### config.mk
export PLATFORM = asap7
export DESIGN_NAME = copy_scheduler_flat
export DESIGN_NICKNAME = d
export VERILOG_FILES = /design/src/rtl/copy_scheduler_if.sv /design/src/rtl/copy_scheduler.sv /design/src/flat_wrapper.sv
export SDC_FILE = /design/constraint.sdc
export NUM_CORES = 1
export LEC_CHECK = 0
export BUFFER_PORTS_ARGS = -buffer_cell BUFx4_ASAP7_75t_R
export CAP_MARGIN = 20
export CORE_MARGIN = 1.2
export CORE_UTILIZATION = 56
export CORNER = WC
export DETAILED_ROUTE_END_ITERATION = 10
export GPL_ROUTABILITY_DRIVEN = 0
export PLACE_DENSITY = 0.82
export SKIP_CTS_REPAIR_TIMING = 1
export SYNTH_ARGS = -nofsm -noshare
export SYNTH_HDL_FRONTEND = slang
export SYNTH_SLANG_ARGS = --single-unit
### constraint.sdc
# times in ps, capacitances in fF
create_clock -name clk -period 575 [get_ports clk]
set_input_delay 115 -clock clk [delete_from_list [all_inputs] [get_ports clk]]
set_output_delay 115 -clock clk [all_outputs]
set_load 2 [all_outputs]
### src/rtl/copy_scheduler_if.sv
// copy_scheduler_if: requester, ROM and RAM signals of the block-copy engine
interface copy_scheduler_if #(
  parameter int ADDR_W = 4,
  parameter int DATA_W = 8
);
  logic              start_sig0;
  logic              start_sig1;
  logic [ADDR_W-1:0] src0;
  logic [ADDR_W-1:0] src1;
  logic [ADDR_W-1:0] dst0;
  logic [ADDR_W-1:0] dst1;
  logic [ADDR_W:0]   len0;
  logic [ADDR_W:0]   len1;
  logic              done_sig0;
  logic              done_sig1;
  logic [ADDR_W-1:0] rom_addr;
  logic [DATA_W-1:0] rom_data;
  logic              write_en;
  logic [ADDR_W-1:0] ram_addr;
  logic [DATA_W-1:0] ram_data;
  logic              busy;
  logic              grant;
  modport master (
    output start_sig0, start_sig1, src0, src1, dst0, dst1, len0, len1, rom_data,
    input  done_sig0, done_sig1, rom_addr, write_en, ram_addr, ram_data, busy, grant
  );
  modport slave (
    input  start_sig0, start_sig1, src0, src1, dst0, dst1, len0, len1, rom_data,
    output done_sig0, done_sig1, rom_addr, write_en, ram_addr, ram_data, busy, grant
  );
endinterface

### src/rtl/copy_scheduler.sv
// copy_scheduler: round-robin ROM->RAM block-copy engine shared by two requesters
module copy_scheduler #(
  parameter int ADDR_W  = 4,
  parameter int DATA_W  = 8,
  parameter int ROM_LAT = 1
) (
  input logic             clk,
  input logic             rst_n,
  copy_scheduler_if.slave bus
);
  typedef enum logic [1:0] {IDLE, COPY, DRAIN, DONE} state_t;
  localparam logic [ADDR_W:0] FULL_LEN = {1'b1, {ADDR_W{1'b0}}};
  state_t            r_state;
  logic              r_busy, r_grant, r_ptr, r_cool, r_done0, r_done1, r_iss;
  logic [ADDR_W-1:0] r_rom_addr, r_wa, r_src, r_dst;
  logic [ADDR_W:0]   r_rem;
  logic [2:0]        r_dc;
  logic              r_pv [ROM_LAT];
  logic [ADDR_W-1:0] r_pa [ROM_LAT];
  logic              w_pick;
  logic [ADDR_W-1:0] w_src, w_dst;
  logic [ADDR_W:0]   w_len_raw, w_len;
  // Both requesting: take the round-robin favourite; otherwise whichever is asking
  always_comb begin
    w_pick    = (bus.start_sig0 & bus.start_sig1) ? r_ptr : bus.start_sig1;
    w_src     = w_pick ? bus.src1 : bus.src0;
    w_dst     = w_pick ? bus.dst1 : bus.dst0;
    w_len_raw = w_pick ? bus.len1 : bus.len0;
    w_len     = (w_len_raw > FULL_LEN) ? FULL_LEN : w_len_raw;
  end
  // Job FSM; r_cool inserts one idle cycle after each job before re-arbitrating
  always_ff @(posedge clk or negedge rst_n) begin
    if (!rst_n) begin
      r_state    <= IDLE;
      r_busy     <= 1'b0;
      r_grant    <= 1'b0;
      r_ptr      <= 1'b0;
      r_cool     <= 1'b0;
      r_done0    <= 1'b0;
      r_done1    <= 1'b0;
      r_iss      <= 1'b0;
      r_rom_addr <= '0;
      r_wa       <= '0;
      r_src      <= '0;
      r_dst      <= '0;
      r_rem      <= '0;
      r_dc       <= '0;
    end else begin
      case (r_state)
        IDLE: begin
          if (r_cool) r_cool <= 1'b0;
          else if (bus.start_sig0 | bus.start_sig1) begin
            r_grant <= w_pick;
            r_busy  <= 1'b1;
            if (w_len == '0) begin
              r_state <= DONE;
              r_done0 <= ~w_pick;
              r_done1 <= w_pick;
            end else begin
              r_state    <= COPY;
              r_iss      <= 1'b1;
              r_rom_addr <= w_src;
              r_wa       <= w_dst;
              r_src      <= w_src + 1'b1;
              r_dst      <= w_dst + 1'b1;
              r_rem      <= w_len - 1'b1;
            end
          end
        end
        COPY: begin
          if (r_rem == '0) begin
            r_state    <= DRAIN;
            r_iss      <= 1'b0;
            r_rom_addr <= '0;
            r_wa       <= '0;
            r_dc       <= 3'(ROM_LAT - 1);
          end else begin
            r_rom_addr <= r_src;
            r_wa       <= r_dst;
            r_src      <= r_src + 1'b1;
            r_dst      <= r_dst + 1'b1;
            r_rem      <= r_rem - 1'b1;
          end
        end
        DRAIN: begin
          if (r_dc == '0) begin
            r_state <= DONE;
            r_done0 <= ~r_grant;
            r_done1 <= r_grant;
          end else r_dc <= r_dc - 1'b1;
        end
        default: begin
          r_state <= IDLE;
          r_done0 <= 1'b0;
          r_done1 <= 1'b0;
          r_busy  <= 1'b0;
          r_ptr   <= ~r_grant;
          r_cool  <= 1'b1;
        end
      endcase
    end
  end
  // Delay issue flag and write address by ROM_LAT to meet the returning ROM data
  always_ff @(posedge clk or negedge rst_n) begin
    if (!rst_n) begin
      for (int i = 0; i < ROM_LAT; i++) begin
        r_pv[i] <= 1'b0;
        r_pa[i] <= '0;
      end
    end else begin
      r_pv[0] <= r_iss;
      r_pa[0] <= r_wa;
      for (int i = 1; i < ROM_LAT; i++) begin
        r_pv[i] <= r_pv[i-1];
        r_pa[i] <= r_pa[i-1];
      end
    end
  end
  assign bus.rom_addr  = r_rom_addr;
  assign bus.write_en  = r_pv[ROM_LAT-1];
  assign bus.ram_addr  = r_pa[ROM_LAT-1];
  assign bus.ram_data  = r_pv[ROM_LAT-1] ? bus.rom_data : '0;
  assign bus.busy      = r_busy;
  assign bus.grant     = r_grant;
  assign bus.done_sig0 = r_done0;
  assign bus.done_sig1 = r_done1;
endmodule

### src/flat_wrapper.sv
// flat-port wrapper written by rule: the top's interface ports become plain ports
module copy_scheduler_flat 
#(
  parameter int ADDR_W  = 4,
  parameter int DATA_W  = 8,
  parameter int ROM_LAT = 1
)
  (clk, rst_n, bus_start_sig0, bus_start_sig1, bus_src0, bus_src1, bus_dst0, bus_dst1, bus_len0, bus_len1, bus_rom_data, bus_done_sig0, bus_done_sig1, bus_rom_addr, bus_write_en, bus_ram_addr, bus_ram_data, bus_busy, bus_grant);
  copy_scheduler_if #(.ADDR_W(ADDR_W), .DATA_W(DATA_W)) bus_i ();
  input logic clk;
  input logic rst_n;
  input wire logic [$bits(bus_i.start_sig0)-1:0] bus_start_sig0;
  input wire logic [$bits(bus_i.start_sig1)-1:0] bus_start_sig1;
  input wire logic [$bits(bus_i.src0)-1:0] bus_src0;
  input wire logic [$bits(bus_i.src1)-1:0] bus_src1;
  input wire logic [$bits(bus_i.dst0)-1:0] bus_dst0;
  input wire logic [$bits(bus_i.dst1)-1:0] bus_dst1;
  input wire logic [$bits(bus_i.len0)-1:0] bus_len0;
  input wire logic [$bits(bus_i.len1)-1:0] bus_len1;
  input wire logic [$bits(bus_i.rom_data)-1:0] bus_rom_data;
  output wire logic [$bits(bus_i.done_sig0)-1:0] bus_done_sig0;
  output wire logic [$bits(bus_i.done_sig1)-1:0] bus_done_sig1;
  output wire logic [$bits(bus_i.rom_addr)-1:0] bus_rom_addr;
  output wire logic [$bits(bus_i.write_en)-1:0] bus_write_en;
  output wire logic [$bits(bus_i.ram_addr)-1:0] bus_ram_addr;
  output wire logic [$bits(bus_i.ram_data)-1:0] bus_ram_data;
  output wire logic [$bits(bus_i.busy)-1:0] bus_busy;
  output wire logic [$bits(bus_i.grant)-1:0] bus_grant;
  assign bus_i.start_sig0 = bus_start_sig0;
  assign bus_i.start_sig1 = bus_start_sig1;
  assign bus_i.src0 = bus_src0;
  assign bus_i.src1 = bus_src1;
  assign bus_i.dst0 = bus_dst0;
  assign bus_i.dst1 = bus_dst1;
  assign bus_i.len0 = bus_len0;
  assign bus_i.len1 = bus_len1;
  assign bus_i.rom_data = bus_rom_data;
  assign bus_done_sig0 = bus_i.done_sig0;
  assign bus_done_sig1 = bus_i.done_sig1;
  assign bus_rom_addr = bus_i.rom_addr;
  assign bus_write_en = bus_i.write_en;
  assign bus_ram_addr = bus_i.ram_addr;
  assign bus_ram_data = bus_i.ram_data;
  assign bus_busy = bus_i.busy;
  assign bus_grant = bus_i.grant;
  copy_scheduler #(.ADDR_W(ADDR_W), .DATA_W(DATA_W), .ROM_LAT(ROM_LAT)) u_core (.clk(clk), .rst_n(rst_n), .bus(bus_i));
endmodule
# ---- Word-level counts from Yosys, hierarchy flattened
# Index checks and enable logic that the tools add are counted.
dict set report classes {
  n_addsub 7
  magnitude_cmp 1
  eq_ne 10
  muxes 59
  n_bitwise 7
  reduce_logical 16
}
# op n
set ops {}
lappend ops {{$mux W4} 18}
lappend ops {{$pmux W4 S2} 4}
lappend ops {{$mux W5} 6}
lappend ops {{$add A4 B1 Y4 const B} 4}
lappend ops {{$mux W1} 15}
lappend ops {{$reduce_and A5 Y1} 3}
lappend ops {{$logic_not A5 Y1} 2}
lappend ops {{$mux W2} 5}
lappend ops {{$pmux W5 S2} 1}
lappend ops {{$sub A5 B1 Y5 const B} 2}
lappend ops {{$reduce_and A3 Y1} 3}
lappend ops {{$mux W8} 1}
lappend ops {{$ne A2 B1 Y1 const B} 4}
lappend ops {{$ne A2 B2 Y1 const B} 4}
lappend ops {{$reduce_and A4 Y1} 2}
lappend ops {{$mux W3} 2}
lappend ops {{$pmux W1 S2} 3}
lappend ops {{$pmux W1 S3} 2}
lappend ops {{$pmux W2 S3} 1}
lappend ops {{$pmux W3 S2} 1}
lappend ops {{$gt A5 B5 Y1 const B} 1}
lappend ops {{$not A1 Y1} 5}
lappend ops {{$reduce_bool A2 Y1} 2}
lappend ops {{$logic_not A3 Y1} 1}
lappend ops {{8 further kinds} 8}
dict set report word_totals {
  regBits 38
  in_bits 38
  output_inout_bits 21
  word_cells 116
}

# ---- Logic depth before layout (Yosys ltp)
# Gate-level depths: netlist (run 1).
dict set report logic_depth {
  depth_word 10
  mapped_depth 8
  mapped_depth_nobuf 6
}

# ---- Worst setup path after synthesis (run 1)
# Ideal clock, no wire load.
dict set report synth_timing {
  path_type {input port to flip-flop}
  start {input port bus_len1[3]}
  end {register u_core.r_src[3]}
  setup_ps 12.9
  t_arrival_ps 456.4
  t_required_ps 562.1
  slack_ps 105.7
  stages 8
  path_buffers 2
  cell_sequence {OR4x1 -> OR3x1 -> AO221x1 -> BUFx6f -> AO21x1 -> BUFx6f -> OA211x2 -> OR3x1}
}
dict set report synth_via {
  elab_chain_len 6
}
# element line_no
set synth_rtl {}
lappend synth_rtl {{from (decl)} flat_wrapper.sv:19} ;# input wire logic [$bits(bus_i.len1)-1:0] bus_len1;
lappend synth_rtl {{$mux W5 (*)} copy_scheduler.sv:28} ;# w_len_raw = w_pick ? bus.len1 : bus.len0;
lappend synth_rtl {{$gt A5 B5 Y1} copy_scheduler.sv:29} ;# w_len = (w_len_raw > FULL_LEN) ? FULL_LEN : w_len_raw;
lappend synth_rtl {{$mux W5 (*)} copy_scheduler.sv:29}
lappend synth_rtl {{$logic_not A5 Y1 (*)} copy_scheduler.sv:55} ;# if (w_len == '0) begin
lappend synth_rtl {{$ne A2 B2 Y1 (no source line) (*)} -}
lappend synth_rtl {{$reduce_and A5 Y1 (no source line) (*)} -}
lappend synth_rtl {{to (signal assigned)} copy_scheduler.sv:64} ;# r_src <= w_src + 1'b1;
lappend synth_rtl {{to (signal assigned)} copy_scheduler.sv:80} ;# r_src <= r_src + 1'b1;
lappend synth_rtl {{to (decl)} copy_scheduler.sv:15} ;# logic [ADDR_W-1:0] r_rom_addr, r_wa, r_src, r_dst;
# Mark *: on every way between the ends. The rest lies on a longest branch, timed or not.
# A chain may end at the register's enable or synchronous reset.

# ---- Final worst setup path (run 1)
dict set report layout_timing {
  start {register u_core.r_ptr}
  end {register u_core.r_rom_addr[3], in the netlist u_core.bus.rom_addr[3]}
}
dict set report layout_via {
  elab_chain_len 7
  word_cells_on_any_way 12
  cone_classes {order compare: 1; eq/ne: 1; mux: 8; reduce/logical: 2}
}
# element line_no
set layout_rtl {}
lappend layout_rtl {{from (decl)} copy_scheduler.sv:14} ;# logic r_busy, r_grant, r_ptr, r_cool, r_done0, r_done1, r_iss;
lappend layout_rtl {{from (signal assigned)} copy_scheduler.sv:97} ;# r_ptr <= ~r_grant;
lappend layout_rtl {{$mux W1 (*)} copy_scheduler.sv:25} ;# w_pick = (bus.start_sig0 & bus.start_sig1) ? r_ptr : bus.start_sig1;
lappend layout_rtl {{$mux W5} copy_scheduler.sv:28}
lappend layout_rtl {{$gt A5 B5 Y1} copy_scheduler.sv:29}
lappend layout_rtl {{$mux W5} copy_scheduler.sv:29}
lappend layout_rtl {{$logic_not A5 Y1} copy_scheduler.sv:55}
lappend layout_rtl {{$ne A2 B2 Y1 (no source line)} -}
lappend layout_rtl {{$reduce_and A4 Y1 (no source line)} -}
lappend layout_rtl {{to (signal assigned)} copy_scheduler.sv:62} ;# r_rom_addr <= w_src;
lappend layout_rtl {{to (signal assigned)} copy_scheduler.sv:78} ;# r_rom_addr <= r_src;
lappend layout_rtl {{to (decl)} copy_scheduler.sv:15}
# Mark *: on every way between the ends. The rest lies on a longest branch, timed or not. The select of a mux whose other input is x is not followed.

==> metrics.md, run 1 <==
| Metric | Value |
|---|---|
| Status | `completed` |
| First-pass GRT wire length | `about 1300 um` |
| Most frequent cells in the layout | `BUFx4 (58), DFFASRHQNx1 (38), TIEHIx1 (38)` |
| Vias per Instance | `6.61` |
| P per Cell Area | `9620 mW/mm2` |
| Synth top area cells | `DFFASRHQNx1 (39%), OA21x2 (6.6%), AND2x2 (5.4%)` |
| Drt pass-1 iters | `4` |
| Final instance area | `between 40 and 50 um2` |
| Required time of the critical path | `625 ps` |
| Clock sink count | `38` |
| Placed Cells | `425` |
| Sw Share | `40.3%` |
| Via Count | `2864` |
| Relative slew slack | `56.7%` |
| Mapped Cells | `~280` |
| Worst-path clk slew | `50 ps` |
| Post-DP HPWL | `627 um` |
| GRT Total Usage | `8.74%` |
| Tightest Pin Transition | `139 ps` |
| Layout area overhead | `26.4%` |
| HP Class | `input pin to asynchronous set/reset pin` |
| Pin count of the biggest net entering global routing | `39` |
| Comb pwr share | `a little under two thirds` |
| CTS buffer count | `5` |
| Routed length per placed instance | `roughly 1.8 um` |
| Max cap viols | `0` |
| CP Capture Type | `flip-flop` |
| Initial DRC Count | `113` |
| # IOs | `59` |
| Maximum operating frequency | `2050 MHz` |
| DIE WIDTH | `10.5 um` |
| Yosys warning count | `1` |
| Std-Cell Core Area | `63.0 um2` |
| Die area | `approximately 110 um2` |
| DRC viols | `0` |
| Skew-Pair Late Insertion Delay | `79 ps` |
| Leakage | `between 400 and 500 nW` |
| Crit path launch type | `flip-flop` |
| Tmin final | `489 ps` |
| Antenna diodes | `0` |
| Final Hold Viols | `0` |
| Unrepaired setup endpoints after global routing | `no` |
| CTS H-Tree Depth | `2` |
| Vias in the first global route | `2699` |
| # rows | `29` |
| Layout Cells excl Fill | `~430` |
| DRT antenna net count | `0` |
| Layout net count | `about 410` |
| Cell taking the most area after synthesis | `DFFASRHQNx1` |
| Share of post-route cells with drive strength above 1 | `38.1%` |
| Yosys reg bits | `38` |
| Worst path arrival time | `approximately 540 ps` |
| DRT Wirelength | `768 um` |
| Fill cells | `between 300 and 400` |
| Final-report max-slew violation count | `0` |
| Multi-input gate area | `19.6 um2` |
| Total power | `0.449 mW` |
| Maximum VDD drop | `0.00259 V` |
| Clock root buffer | `BUFx2` |
| Post-Syn Area | `36.9 um2` |
| Internal power | `0.267 mW` |
| Die H | `10.5 um` |
| Cell Area, Placed | `45.9 um2` |
| Mapped Avg Cell Area | `0.134 um2` |
| Setup_tns | `0 ps` |
| Port buffer count | `58` |
| Top-area cell type share of the netlist area | `39.0%` |
| Max clock buf depth | `2` |
| Register area | `14.4 um2` |
| Crit-path max FO | `8` |
| Clk_skew | `between 8 and 9 ps` |
| CTS tree | `built` |
| WHS | `50.3 ps` |
| Starting Density | `between 50% and 60%` |
| Yosys cell types | `34` |
| Commonest non-fill, non-tap cell in the layout | `BUFx4` |
| Global route total overflow | `0` |
| Final setup vio count | `0` |
| Register area share after synthesis | `between 30% and 40%` |
| Period utilization | `85.0%` |
| Flop pwr share | `about 28%` |
| P_sw | `0.181 mW` |
| Setup CP Type | `flip-flop to flip-flop` |
| Clk pwr share | `8.5%` |
-- through the flow --
stage          utilization [%]  setup WS [ps]
6_report                  74.1           86.2
5_1_grt                   74.1           67.0
4_1_cts                   74.1           86.7
3_5_place_dp              72.8           39.9
3_3_place_gp              72.8           42.3
2_1_floorplan                -            106
-- cells in the mapped netlist (all sizes together) --
master     number
XNOR2           4
DFFASRHQN      38
AND5            1
OA31            1
NOR2            9
OR5             1
AO221           3
AO211           1
AOI221          1
AOI22           2
OAI22           8
INV            37
OA22            1
AO21           19
OR3            16
OR2             3
XOR2            1
NOR3            3
OA211           6
AO32            6
AOI21          10
TIEHI           1
OR4             3
AOI211          1
OA21           24
BUF            15
OAI21          11
AND2           23
NAND2          11
AND4            5
AO31            1
AND3            9
-- state kept, by name, indices dropped and copies added (netlist names), 2 cells and up --
register and count:
u_core.r_state 2, u_core.r_dc 3, u_core.bus.ram_addr 4, u_core.r_rem 5, u_core.bus.rom_addr 4, u_core.r_wa 4
u_core.r_dst 4, u_core.r_src 4
-- logic make-up (layout without fill, tap and decap cells) --
group | after synthesis | in the layout | share of synthesized area [%]
simple gates | 84 | 84 | 21.0
other cells | 1 | 38 | 0.118
flops | 38 | 38 | 39.0
compound gates | 95 | 95 | 30.0
buf+inv | 52 | 115 | 7.78
xor+xnor | 5 | 5 | 2.17
-- path summary, 6_finish.rpt --
kind,from,slack [ps],cells after the start,to
worst max-delay path,u_core.r_ptr$_DFFE_PN0N_,86,7,u_core.bus.rom_addr[3]$_DFFE_PN0P_
worst min-delay path,rst_n,50,1,u_core.r_dc[2]$_DFFE_PN0P_
worst max register to register,u_core.r_ptr$_DFFE_PN0N_,86,7,u_core.bus.rom_addr[3]$_DFFE_PN0P_
worst min register to register,u_core.r_wa[2]$_DFFE_PN0P_,66,1,u_core.bus.ram_addr[2]$_DFF_PN0_
max in group asynchronous,rst_n,479,1,u_core.r_src[0]$_DFFE_PN0P_
min in group clk,u_core.r_wa[2]$_DFFE_PN0P_,66,1,u_core.bus.ram_addr[2]$_DFF_PN0_
-- routing by layer --
layer	wire, um	share of wire (%)	GRT usage, %
M6	0	0	0
M7	0	0	0
M5	26	3.4	2.43
M2	282	37	20.0
M4	82	11	2.96
M3	376	49	17.2
-- layout make-up --
type | instances | area share (%)
Clock buffer | 8 | 1.75
Timing Repair Buffer | 70 | 14.7
Sequential cell | 38 | 30.9
Inverter | 37 | 3.47
Multi-Input combinational cell | 184 | 42.0
Tap cell | 58 | 3.62
Tie cell | 38 | 3.56
-- worst max-delay path, cell delays in order, from the launching register on --
cell,delay (ps)
DFFASRHQNx1,117
AND2x2,53
OR3x1,49
AO221x1,50
BUFx2,42
AO21x1,57
OA211x2,72
AOI21x1,19
-- power by group through the flow --
| stage | Sequential, mW | Clock [mW] | Combinational (mW) |
|---|---|---|---|
| floorplan | 0.123 | 0 | 0.233 |
| global placement | 0.127 | 0 | 0.282 |
| detailed placement | 0.127 | 0 | 0.285 |
| CTS | 0.125 | 0.0384 | 0.285 |
| global route | 0.127 | 0.0403 | 0.300 |
| finish | 0.125 | 0.0381 | 0.286 |
Power figures use the tool's default switching activity.
==> run 2, diff against run 1 <==
CORE_UTILIZATION = 51   (was 56)
PLACE_DENSITY = 0.79   (was 0.82)
clock period = 410 ps   (was 575 ps; I/O delays follow)
==> run 2 against run 1 <==
  * The flow now finishes with violations (negative setup slack)
  * Setup slack got worse by 130 ps
  * Register-to-register slack got worse by 130 ps
  * Via count increased by 9.1%
  * Combinational power increased by 67%
  * Critical path type unchanged
  * Critical endpoint is now u_core.r_dst[3]$_DFFE_PN0P_
  * Global-route usage decreased by 0.12 points
  * Core utilization increased by 1.6 points
==> metrics.md, run 2 (synthesis gave the netlist of run 1 again) <==
| Metric | Value |
|---|---|
| Via Count | `3125 (+9.1%)` |
| CP Capture Type | `flip-flop` |
| DRT antenna net count | `0 (unchanged)` |
| Critical path's largest stage delay | `112 ps (-5 ps)` |
| Clock sink count | `38 (unchanged)` |
| Unrepaired setup endpoints after global routing | `yes` |
| Most flops, register | `u_core.r_rem` |
| Required time of the critical path | `466 ps (-159 ps)` |
| Worst-path clk slew | `52 ps (+2 ps)` |
| # IOs | `59 (unchanged)` |
| Skew-Pair Late Insertion Delay | `81 ps (+2 ps)` |
| Tmin final | `457 ps (-32.3 ps)` |
| Clock root buffer | `BUFx2` |
| Maximum operating frequency | `2190 MHz (+7.1%)` |
| Drt pass-1 iters | `4 (unchanged)` |
| Cell Area, Placed | `50.1 um2 (+9.2%)` |
| Slowest stage cell, crit path | `DFFASRHQNx1` |
| Final instance area | `51.7 um2 (+11%)` |
| Max clock buf depth | `2 (unchanged)` |
| CTS buffer count | `5 (unchanged)` |
| Setup CP Type | `flip-flop to flip-flop` |
| GRT Total Usage | `8.61% (-0.12 points)` |
| Antenna diodes | `0 (unchanged)` |
| Layout area overhead | `39.9%` |
| Share of post-route cells with drive strength above 1 | `47.1% (+9.0 points)` |
| Critical path's top delay family | `simple AND/OR/NAND/NOR gates` |
| Pre-CTS setup slack | `-69.0 ps (-109 ps)` |
| Fill cells | `365 (-0.82%)` |
| Status | `finished, violations left` |
| P per Cell Area | `13700 mW/mm2 (+42%)` |
| First-pass GRT wire length | `1360 um (+8.6%)` |
| Commonest non-fill, non-tap cell in the layout | `BUFx4` |
| HP Class | `input pin to asynchronous set/reset pin` |
| Worst path arrival time | `513 ps (-26 ps)` |
| Clk_skew | `9.49 ps (+0.754 ps)` |
| DRC viols | `0 (unchanged)` |
| Starting Density | `54.1% (-4.5 points)` |
| Vias in the first global route | `2976 (+10%)` |
| Layout net count | `466 (+13%)` |
| Crit-path max FO | `12 (+4)` |
| Final setup margin | `-46.6 ps (-133 ps)` |
| Die H | `10.9 um (+3.7%)` |
| Pin count of the biggest net entering global routing | `39 (unchanged)` |
| Max reg flops | `5 (unchanged)` |
| Final Hold Viols | `0 (unchanged)` |
| Max cap viols | `0 (unchanged)` |
| CTS H-Tree Depth | `2 (unchanged)` |
| Total power | `0.707 mW (+57%)` |
| Leakage | `543 nW (+21%)` |
| Port buffer count | `58 (unchanged)` |
| Std-Cell Core Area | `68.2 um2 (+8.3%)` |
| Final-report max-slew violation count | `0 (unchanged)` |
| Vias per Instance | `6.39 (-3.4%)` |
| Tightest Pin Transition | `144 ps (+5.96 ps)` |
| Post-DP HPWL | `687 um (+9.7%)` |
| Buf/Inv on CP | `1 (unchanged)` |
| Die area | `119 um2 (+7.5%)` |
| DIE WIDTH | `10.9 um (+3.7%)` |
| Routed length per placed instance | `1.71 um (-3.6%)` |
| Crit path launch type | `flip-flop` |
| CTS tree | `built` |
| Final setup vio count | `24 (+24)` |
| Relative slew slack | `54.8% (-1.9 points)` |
| DRT Wirelength | `836 um (+8.9%)` |
| Initial DRC Count | `91 (-19%)` |
| CP Cell Sequence | `AND2x2, BUFx4f, OR3x1, AO31x2, OR5x1, OAI21x1, AO211x2` |
| Period utilization | `111% (+26 points)` |
| Violated checks | `negative setup slack` |
| Maximum VDD drop | `0.00364 V (+40%)` |
| Most frequent cells in the layout | `BUFx4 (58), BUFx2 (39), DFFASRHQNx1 (38), TIEHIx1 (38), INVx1 (35)` |
| # rows | `30 (+3.4%)` |
| Global route total overflow | `0 (unchanged)` |
[run 2: stage by stage]
| step | util [%] | hold slack (ps) | setup TNS, ps | std cells |
|---|---|---|---|---|
| 3_3_place_gp | 73.4 | 73.6 | -1188 | 477 |
| 2_1_floorplan | - | 53.8 | -479 | 312 |
| 5_1_grt | 75.7 | 12.4 | -1012 | 489 |
| 3_5_place_dp | 73.4 | 76.8 | -1229 | 477 |
| 4_1_cts | 74.6 | 18.0 | -862 | 485 |
| 6_report | 75.7 | 14.4 | -665 | 489 |
[run 2: final cells by class]
| type | instances | area [um2] | share of cell area [%] |
|---|---|---|---|
| repair buffers | 124 | 11.7 | 22.6 |
| flip-flops and latches | 38 | 14.4 | 27.9 |
| clock inverters | 1 | 0.0729 | 0.141 |
| clock buffers | 7 | 0.773 | 1.50 |
| well taps | 60 | 1.75 | 3.39 |
| tie cells | 38 | 1.66 | 3.22 |
| inverters | 37 | 1.65 | 3.19 |
| multi-input cells | 184 | 19.7 | 38.1 |
[run 2: path summary, 6_finish.rpt]
kind	startpoint	to	slack, ps	cells past startpoint
worst min-delay path	rst_n	u_core.r_ptr$_DFFE_PN0N_	14	1
worst max-delay path	u_core.r_ptr$_DFFE_PN0N_	u_core.r_dst[3]$_DFFE_PN0P_	-47	7
worst min register to register	u_core.r_wa[0]$_DFFE_PN0P_	u_core.bus.ram_addr[0]$_DFF_PN0_	72	1
min in group clk	u_core.r_wa[0]$_DFFE_PN0P_	u_core.bus.ram_addr[0]$_DFF_PN0_	72	1
worst max register to register	u_core.r_ptr$_DFFE_PN0N_	u_core.r_dst[3]$_DFFE_PN0P_	-47	7
max in group asynchronous	rst_n	u_core.r_rem[1]$_DFFE_PN0P_	348	1
[run 2: routing by layer]
layer	up-vias	share of wire [%]	wire length, um	global-route usage (%)
M7	-	0	0	0
M6	0	0	0	0
M5	0	2.8	23	2.06
M4	24	12	99	2.73
M3	209	50	420	18.0
M2	1667	35	293	18.8
M1	1225	-	-	-
[run 2: where the power goes]
group | leakage [nW] | switching [mW] | total [mW] | internal (mW)
logic | 436 | 0.218 | 0.477 | 0.259
clock network | 14.3 | 0.0293 | 0.0559 | 0.0266
registers | 93.2 | 0.0263 | 0.174 | 0.148
total | 543 | 0.273 | 0.707 | 0.433
==> run 3, diff against run 2 <==
clock period = 370 ps   (was 410 ps; I/O delays follow)
==> run 3 against run 2 <==
  * The flow still finishes with violations (negative setup slack)
  * Setup slack got worse by 40 ps
  * Register-to-register slack worse by 40 ps
  * Core utilization up 2.8 points
  * Fmax is essentially flat
  * Count of clock-buffer cells in the layout fell by 1
  * Global-route usage rose by 0.13 points
  * Clock power shrank 7.0%
  * Critical path type unchanged
  * Combinational power grew 20%
  * Flip-flop and latch count unchanged
  * Final cell count up 4.7%
==> metrics.md, run 3 (synthesis gave the netlist of run 1 again) <==
| Metric | Value |
|---|---|
| Port buffer count | `58 (unchanged)` |
| Post-DP HPWL | `705 um (+2.6%)` |
| CTS buffer count | `5 (unchanged)` |
| Final setup vio count | `25 (+4.2%)` |
| Maximum operating frequency | `2190 MHz (about the same)` |
| Fill cells | `339 (-7.1%)` |
| HP Class | `input pin to asynchronous set/reset pin` |
| Comb pwr share | `70.0% (+2.5 points)` |
| Leakage | `576 nW (+6.0%)` |
| Violated checks | `negative setup slack` |
| Critical path's largest stage delay | `114 ps (+2 ps)` |
| Period utilization | `123% (+12 points)` |
| Final instance area | `53.6 um2 (+3.7%)` |
| Unrepaired setup endpoints after global routing | `yes` |
| Sw Share | `38.6% (-0.093 points)` |
| Vias in the first global route | `3021 (+1.5%)` |
| P per Cell Area | `15200 mW/mm2 (+11%)` |
| Share of post-route cells with drive strength above 1 | `50.7% (+3.6 points)` |
| CP Cell Sequence | `AND2x2, OR3x1, AO221x1, BUFx6f, AO21x2, OA211x2, AOI21x1` |
| DRT antenna net count | `0 (unchanged)` |
| Setup_tns | `-1820 ps (-1155 ps)` |
| Max clock buf depth | `2 (unchanged)` |
| Pin count of the biggest net entering global routing | `39 (unchanged)` |
| Layout net count | `489 (+4.9%)` |
| Skew-Pair Late Insertion Delay | `80 ps (about the same)` |
| Layout area overhead | `45.1%` |
| Max cap viols | `0 (unchanged)` |
| Most frequent cells in the layout | `BUFx2 (62), BUFx4 (54), DFFASRHQNx1 (38), TIEHIx1 (38), INVx1 (33)` |
| Vias per Instance | `6.38 (-0.15%)` |
| Tmin final | `457 ps (-0.0427 ps)` |
| Routed length per placed instance | `1.69 um (-1.4%)` |
| Commonest non-fill, non-tap cell in the layout | `BUFx2` |
| P_sw | `0.315 mW (+15%)` |
| Relative slew slack | `54.4% (-0.40 points)` |
| Antenna diodes | `0 (unchanged)` |
| Most flops, register | `u_core.r_rem` |
| Global route total overflow | `0 (unchanged)` |
| Final Hold Viols | `0 (unchanged)` |
| Slowest stage cell, crit path | `DFFASRHQNx1` |
| Flop pwr share | `23.6% (-1.0 points)` |
| Internal power | `0.500 mW (+16%)` |
| Starting Density | `54.1% (unchanged)` |
| Setup CP Type | `flip-flop to flip-flop` |
| Worst-path clk slew | `53 ps (about the same)` |
| Core Util, Final | `78.5% (+2.8 points)` |
| Initial DRC Count | `80 (-12%)` |
| Final setup margin | `-86.5 ps (-40.0 ps)` |
| Worst path arrival time | `509 ps (-3 ps)` |
| M3 wire length | `431 um (+2.6%)` |
| Std-Cell Core Area | `68.2 um2 (unchanged)` |
| Total power | `0.816 mW (+15%)` |
| # IOs | `59 (unchanged)` |
| Final-report max-slew violation count | `0 (unchanged)` |
| Clk_skew | `8.89 ps (-0.591 ps)` |
| # rows | `30 (unchanged)` |
| First-pass GRT wire length | `1390 um (+2.1%)` |
| DIE WIDTH | `10.9 um (unchanged)` |
| DRT Wirelength | `863 um (+3.2%)` |
| Clock root buffer | `BUFx2` |
| CTS tree | `built` |
| Crit-path max FO | `6 (-6)` |
| Required time of the critical path | `423 ps (-43 ps)` |
| Tightest Pin Transition | `146 ps (+1.29 ps)` |
| Wire length on M4 | `101 um (+2.0%)` |
| Maximum VDD drop | `0.00439 V (+21%)` |
| Die H | `10.9 um (unchanged)` |
| DRC viols | `0 (unchanged)` |
| Max reg flops | `5 (unchanged)` |
| Wire length on M2 | `309 um (+5.5%)` |
| Clk pwr share | `6.4% (-1.5 points)` |
| GRT Total Usage | `8.74% (+0.13 points)` |
| Cell Area, Placed | `51.1 um2 (+2.1%)` |
| CTS H-Tree Depth | `2 (unchanged)` |
| Die area | `119 um2 (unchanged)` |
| Crit path launch type | `flip-flop` |
| Drt pass-1 iters | `4 (unchanged)` |
| Status | `finished, violations left` |
| CP Capture Type | `flip-flop` |
| Clock sink count | `38 (unchanged)` |
| Worst R2R Path Depth | `7 (unchanged)` |
| Via Count | `3267 (+4.5%)` |
-- run 3: cell types whose count changed in the layout (fill, tap and decap cells not counted), moves of 2 or more --
cell / before / now
BUFx3: 23 / 18
BUFx10: 2 / 0
BUFx2: 39 / 62
BUFx4: 58 / 54
BUFx6f: 7 / 13
BUFx4f: 2 / 4
INVx3: 1 / 3
INVx2: 2 / 4
INVx1: 35 / 33
-- run 3: critical path: cells and delay by family, from the launching register on --
kind | cells | cell delay (ps)
AO/OA/AOI/OAI | 4 | 180
flip-flops | 1 | 114
AND/OR/NAND/NOR | 2 | 102
buffers and inverters | 1 | 33
-- run 3: final cells by class --
type	instances	area [um2]	share of cell area, %
clock inverters	2	0.146	0.272
clock buffers	6	0.539	1.01
inverters	37	1.69	3.16
well taps	60	1.75	3.27
repair buffers	146	13.6	25.4
tie cells	38	1.66	3.10
flip-flops and latches	38	14.4	26.9
multi-input cells	184	19.7	36.8
repair inverters	1	0.0583	0.109
-- run 3: path summary, 6_finish.rpt --
path                                                  from                               end  slack, ps
worst max-delay path              u_core.r_ptr$_DFFE_PN0N_        u_core.r_wa[3]$_DFFE_PN0P_        -87
worst min-delay path                                 rst_n         u_core.r_cool$_DFFE_PN0N_          6
worst max register to register    u_core.r_ptr$_DFFE_PN0N_        u_core.r_wa[3]$_DFFE_PN0P_        -87
worst min register to register  u_core.r_wa[0]$_DFFE_PN0P_  u_core.bus.ram_addr[0]$_DFF_PN0_         65
max in group asynchronous                            rst_n       u_core.r_rem[0]$_DFFE_PN0P_        314
min in group clk                u_core.r_wa[0]$_DFFE_PN0P_  u_core.bus.ram_addr[0]$_DFF_PN0_         65
-- run 3: routing by layer --
layer  up-vias  global-route usage [%]  share of wire (%)
M7           -                       0                  0
M6           0                       0                  0
M5           0                    1.75                2.3
M4          26                    2.73                 12
M3         216                    18.1                 50
M2        1754                    19.7                 36
M1        1271                       -                  -
-- run 3: power groups by stage --
stage          Clock, mW  Combinational (mW)  Sequential (mW)
2_1_floorplan          0               0.363            0.192
3_3_place_gp           0               0.524            0.194
3_5_place_dp           0               0.532            0.194
4_1_cts           0.0520               0.532            0.191
5_1_grt           0.0547               0.595            0.195
6_report          0.0520               0.571            0.193
-- run 3: through the flow --
step	hold WS [ps]	cells	setup WS, ps
final	5.75	512	-86.5
after global routing	4.34	512	-99.9
after CTS	10.8	499	-89.3
after detailed placement	74.1	491	-100
after global placement	72.2	491	-98.3
after floorplan	45.8	312	-73.9
